$ cat config.mk
export PLATFORM = asap7
export DESIGN_NAME = thermo_dac_encoder
export DESIGN_NICKNAME = d
export VERILOG_FILES = /design/src/rtl/thermo_pkg.sv /design/src/rtl/bin2therm.sv /design/src/rtl/thermo_dac_encoder.sv
export SDC_FILE = /design/constraint.sdc
export NUM_CORES = 1
export LEC_CHECK = 0
export BUFFER_PORTS_ARGS = -buffer_cell BUFx2_ASAP7_75t_R
export CAP_MARGIN = 20
export CORE_UTILIZATION = 35
export CORNER = BC
export DETAILED_ROUTE_END_ITERATION = 8
export PLACE_DENSITY_LB_ADDON = 0.12
export SETUP_SLACK_MARGIN = 20.0
export SYNTH_ARGS = -nofsm -noshare
export SYNTH_HDL_FRONTEND = slang
export SYNTH_SLANG_ARGS = --single-unit
$ cat constraint.sdc
# times in ps, capacitances in fF
create_clock -name wb_clk_i -period 220 [get_ports wb_clk_i]
set_input_delay 44 -clock wb_clk_i [delete_from_list [all_inputs] [get_ports wb_clk_i]]
set_output_delay 44 -clock wb_clk_i [all_outputs]
set_load 0.5 [all_outputs]
$ cat src/rtl/thermo_pkg.sv
// Shared definitions for the thermometer DAC encoder and the flash-ADC decoder top.
package thermo_pkg;

    typedef enum logic {
        IDLE = 1'b0,
        SLEW = 1'b1
    } state_t;

    localparam int unsigned CODE_LSB = 0;
    localparam int unsigned LOAD_BIT = 3;
    localparam int unsigned MODE_BIT = 4;

    function automatic int unsigned t_width(input int unsigned n_bits);
        return (32'd1 << n_bits) - 32'd1;
    endfunction

endpackage

$ cat src/rtl/bin2therm.sv
// Combinational level-to-thermometer mapper: bit i is set when level exceeds i.
module bin2therm #(
    parameter int unsigned N_BITS = 3,
    parameter int unsigned T      = 7
) (
    input  logic [N_BITS-1:0] i_level,
    output logic [T-1:0]      o_therm
);

    always_comb begin
        o_therm = '0;
        for (int unsigned i = 0; i < T; i++) begin
            o_therm[i] = (32'(i_level) > i);
        end
    end

endmodule

$ cat src/rtl/thermo_dac_encoder.sv
// Slew-limited binary-to-thermometer encoder for the unary loopback DAC.
// Walks the output one element per step toward a loaded target, or jumps in direct mode.
module thermo_dac_encoder
    import thermo_pkg::*;
#(
    parameter int unsigned N_BITS   = 3,
    parameter int unsigned STEP_DIV = 1
) (
    input  logic       wb_clk_i,
    input  logic       wb_rst_i,
    input  logic [8:0] io_in,
    output logic [8:0] io_out,
    output logic [8:0] io_oeb
);

    localparam int unsigned T_W = t_width(N_BITS);

    state_t              r_state, w_state_nx;
    logic [N_BITS-1:0]   r_level, w_level_nx;
    logic [N_BITS-1:0]   r_target, w_target_nx;
    logic                r_mode, w_mode_nx;
    logic [7:0]          r_presc, w_presc_nx;
    logic                r_busy, w_busy_nx;
    logic                r_done, w_done_nx;
    logic [T_W-1:0]      r_therm;
    logic [T_W-1:0]      w_therm_nx;

    logic [N_BITS-1:0]   w_code;
    logic                w_load;
    logic                w_mode_in;
    logic                w_tick;
    logic                w_unused;

    assign w_code    = io_in[CODE_LSB +: N_BITS];
    assign w_load    = io_in[LOAD_BIT];
    assign w_mode_in = io_in[MODE_BIT];
    assign w_unused  = ^io_in[8:5];

    assign w_tick = (r_state == SLEW) && (r_presc == 8'(STEP_DIV - 1));

    always_comb begin
        w_state_nx  = r_state;
        w_level_nx  = r_level;
        w_target_nx = r_target;
        w_mode_nx   = r_mode;
        w_presc_nx  = r_presc;
        w_busy_nx   = r_busy;
        w_done_nx   = 1'b0;

        if (r_state == SLEW) begin
            w_presc_nx = w_tick ? '0 : r_presc + 8'd1;
        end

        // A load pre-empts any step or completion on the same edge.
        if (w_load) begin
            w_target_nx = w_code;
            w_mode_nx   = w_mode_in;
            w_state_nx  = SLEW;
            w_busy_nx   = 1'b1;
            if (r_state == IDLE) begin
                w_presc_nx = '0;
            end
        end else if (w_tick) begin
            if (r_level == r_target) begin
                w_state_nx = IDLE;
                w_busy_nx  = 1'b0;
                w_done_nx  = 1'b1;
            end else if (r_mode) begin
                w_level_nx = r_target;
            end else if (r_target > r_level) begin
                w_level_nx = r_level + 1'b1;
            end else begin
                w_level_nx = r_level - 1'b1;
            end
        end
    end

    // Decode the next level so the thermometer is registered alongside it.
    bin2therm #(
        .N_BITS (N_BITS),
        .T      (T_W)
    ) u_bin2therm (
        .i_level (w_level_nx),
        .o_therm (w_therm_nx)
    );

    always_ff @(posedge wb_clk_i or posedge wb_rst_i) begin
        if (wb_rst_i) begin
            r_state  <= IDLE;
            r_level  <= '0;
            r_target <= '0;
            r_mode   <= 1'b0;
            r_presc  <= '0;
            r_busy   <= 1'b0;
            r_done   <= 1'b0;
            r_therm  <= '0;
        end else begin
            r_state  <= w_state_nx;
            r_level  <= w_level_nx;
            r_target <= w_target_nx;
            r_mode   <= w_mode_nx;
            r_presc  <= w_presc_nx;
            r_busy   <= w_busy_nx;
            r_done   <= w_done_nx;
            r_therm  <= w_therm_nx;
        end
    end

    assign io_out = {r_done, r_busy, r_therm};
    assign io_oeb = '0;

endmodule

==> impl_results.md <==
* Status: finished, final reports clean
* Number of global-route vias before repair at 1235
* Register area share after synthesis at 44.79%
* Max-slew headroom at 57.26%
* Busiest grt layer: M2
* Count of pins over their slew limit at 0
* WL final at 313 microns
* DR DRC count at 0
* Synthesized flop and latch total at 23
* Synth warn at 1
* IO Count at 29
* Layout area overhead at 27.49%
* Worst hold slack at 19.00 ps
* Worst r2r dst: r_therm[0]
* Final setup fails at 0
* Fraction of layout cells with a size suffix above 1 at 40.10%
* Hold_sp: io_in[1]
* Max-cap viol count at 0
* Footprint of the multi-input gates at 8.515 sq um
* Worst-margin pin slew at 136.8 ps
* Syn_area_per_cell at 0.1371 sq um
* Gr usage total at 4.649%
* Final Cycle Share at 91.98%
* Fin. Hold Viols at 0
* First-pass GRT wire length at 538 microns
* Ant. Diodes at 0
* Critical path class: reg -> reg
* Final std cells w/o fill at 251
* Tmin final at 202.4 ps
* Worst R2R Start: r_level[0]
* Most frequent cells in the layout: 23 x DFFASRHQNx1, 23 x TIEHIx1, 21 x BUFx3
* Worst-path fanout max at 7
* M4 Usage GRT at 1.896%
* Crit path DAT at 239 ps
* Syn Std Cell Area at 19.46 sq um
* Die width at 9.457 microns
* Leakage Power at 13.14 nW
* Vias per cell at 5.231
* Pwr dens at 27150 nW/um^2
* CTS sink cnt at 23
* Number of nets in the layout at 209
* Site Rows at 27
* Setup crit end kind: flop
* Crit path launch type: flop
* Worst Path Required at 256 ps
* RSZ-0062 raised after global routing: yes
* Hold path endpoint: r_target[1]
* Die Ht at 9.457 microns
* Drt first-iter violations at 11
* Worst skew pair latency at 36 ps
* Grt M2 use at 10.41%
* GPL Wtd Cong at 0.5055
* Post-synth cell types at 30
* PortBufs at 15
* Fillers at 307
* Routed len/inst at 1.247 microns
* CTS H-tree lvls at 1
* R2r setup slk at 18 ps
* Clock skew at 2.912 ps
* Clock slew seen by the registers of the worst setup and hold paths at 29 ps
* Number of hold buffers added after cts at 0
* Fmax at 4942 MHz
* Drt first pass iters at 2
* Placed Cells at 232
* Max VDD drop at 5.457 mV
* DRT antenna net count at 0
* CTS Buffer Depth at 2
* TritonCTS clock tree: done
* CTS Buf Count at 3
* TNS Setup at 0 ps
* Design Power at 0.6737 mW
* Cell count of the worst reg-to-reg path at 7
* Core Footprint at 53.93 sq um
* DR vias at 1313
* Hold path depth at 2
* Remaining global-route overflow at 0
* Largest net degree at the start of global routing at 24
* Global Route M3 Usage at 8.773%
* Seq. cell area at 8.719 sq um
* Hold WC Path Type: in -> reg
* Die Area at 89.43 sq um
* Root buffer cell: BUFx2
* Initial Utilization at 36.09%
* Post-DP HPWL at 237.9 microns
* Gate Count Post-Synth at 142
[through the flow]
step / utilization (%) / setup slack (ps) / cell area [sq um]
2_1_floorplan: - / 14.90 / 20.88
3_3_place_gp: 42.23 / 3.133 / 22.77
3_5_place_dp: 42.23 / 3.522 / 22.77
4_1_cts: 45.20 / 15.48 / 24.38
5_1_grt: 46.01 / 12.61 / 24.82
6_report: 46.01 / 17.64 / 24.82
[cell families after synthesis]
family          share of synthesized area (%)
simple gates                            25.92
compound gates                          12.81
flops                                   44.79
buf+inv                                 11.91
other cells                            0.4494
xor+xnor                                4.120
[where the power goes]
group          internal [mW]  total, mW  switching, mW
Combinational          0.210      0.381          0.171
Clock                 0.0495     0.0984         0.0489
Sequential             0.178      0.195         0.0166
[registers in the layout, indices dropped and copies added (netlist names)]
register / count
r_presc: 8
r_therm: 7
r_target: 3
r_level: 2
r_busy: 1
r_done: 1
r_mode: 1
[cell usage after synthesis, drive strengths merged]
cell	number	area [sq um]
AO22	1	0.1312
XNOR2	1	0.1604
BUF	17	1.414
NOR2	4	0.3499
OAI21	1	0.1166
OR3	8	0.7290
NAND2	14	1.225
TIELO	1	0.04374
AO222	1	0.1750
XOR2	4	0.6415
AND4	4	0.4082
OA31	1	0.2187
AND3	8	0.6998
OA21	7	0.7144
OR5	3	0.3499
AND2	9	0.7873
OR2	3	0.2916
OA211	4	0.4666
TIEHI	1	0.04374
INV	19	0.9040
DFFASRHQN	23	8.719
AOI211	1	0.1750
AO21	3	0.2624
AOI21	2	0.2333
OR4	2	0.2041
[critical path: stages, from the launching register on]
cell         delay, ps
DFFASRHQNx1         51
BUFx3               18
INVx2                5
OR5x1               29
OA211x2             26
AO21x1              14
OA211x2             32
OR3x2               25
[layer usage]
metal | vias to the layer above | wire length (microns)
M5 | 0 | 10
M6 | 0 | 0
M1 | 533 | -
M3 | 49 | 146
M4 | 11 | 24
M7 | - | 0
M2 | 720 | 131
[layout make-up]
class | count | share of cell area, %
tie | 32 | 5.640
inverter | 19 | 3.760
clock buffer | 4 | 1.821
timing repair buffer | 38 | 12.98
multi-input combinational | 81 | 34.31
sequential | 23 | 35.14
tap | 54 | 6.345
[repair_timing]
action | 4_1_cts | 5_1_grt
pin swaps | 6 | 6
gates cloned | 0 | 0
endpoints found under the setup margin | 6 | 7
gates resized for setup | 2 | 0
setup buffers | 10 | 5
[worst max-delay path by stage]
stage          cells after the start  slack, ps          to        start
6_report                           7         18  r_therm[0]   r_level[0]
2_1_floorplan                      6         15  r_therm[0]   r_level[0]
5_1_grt                            6         13  r_therm[0]  r_target[2]
3_3_place_gp                       6          3  r_therm[1]   r_therm[3]
4_1_cts                            7         15  r_therm[0]   r_level[0]
3_5_place_dp                       6          4  r_therm[1]   r_therm[3]
Power figures use the tool's default switching activity.
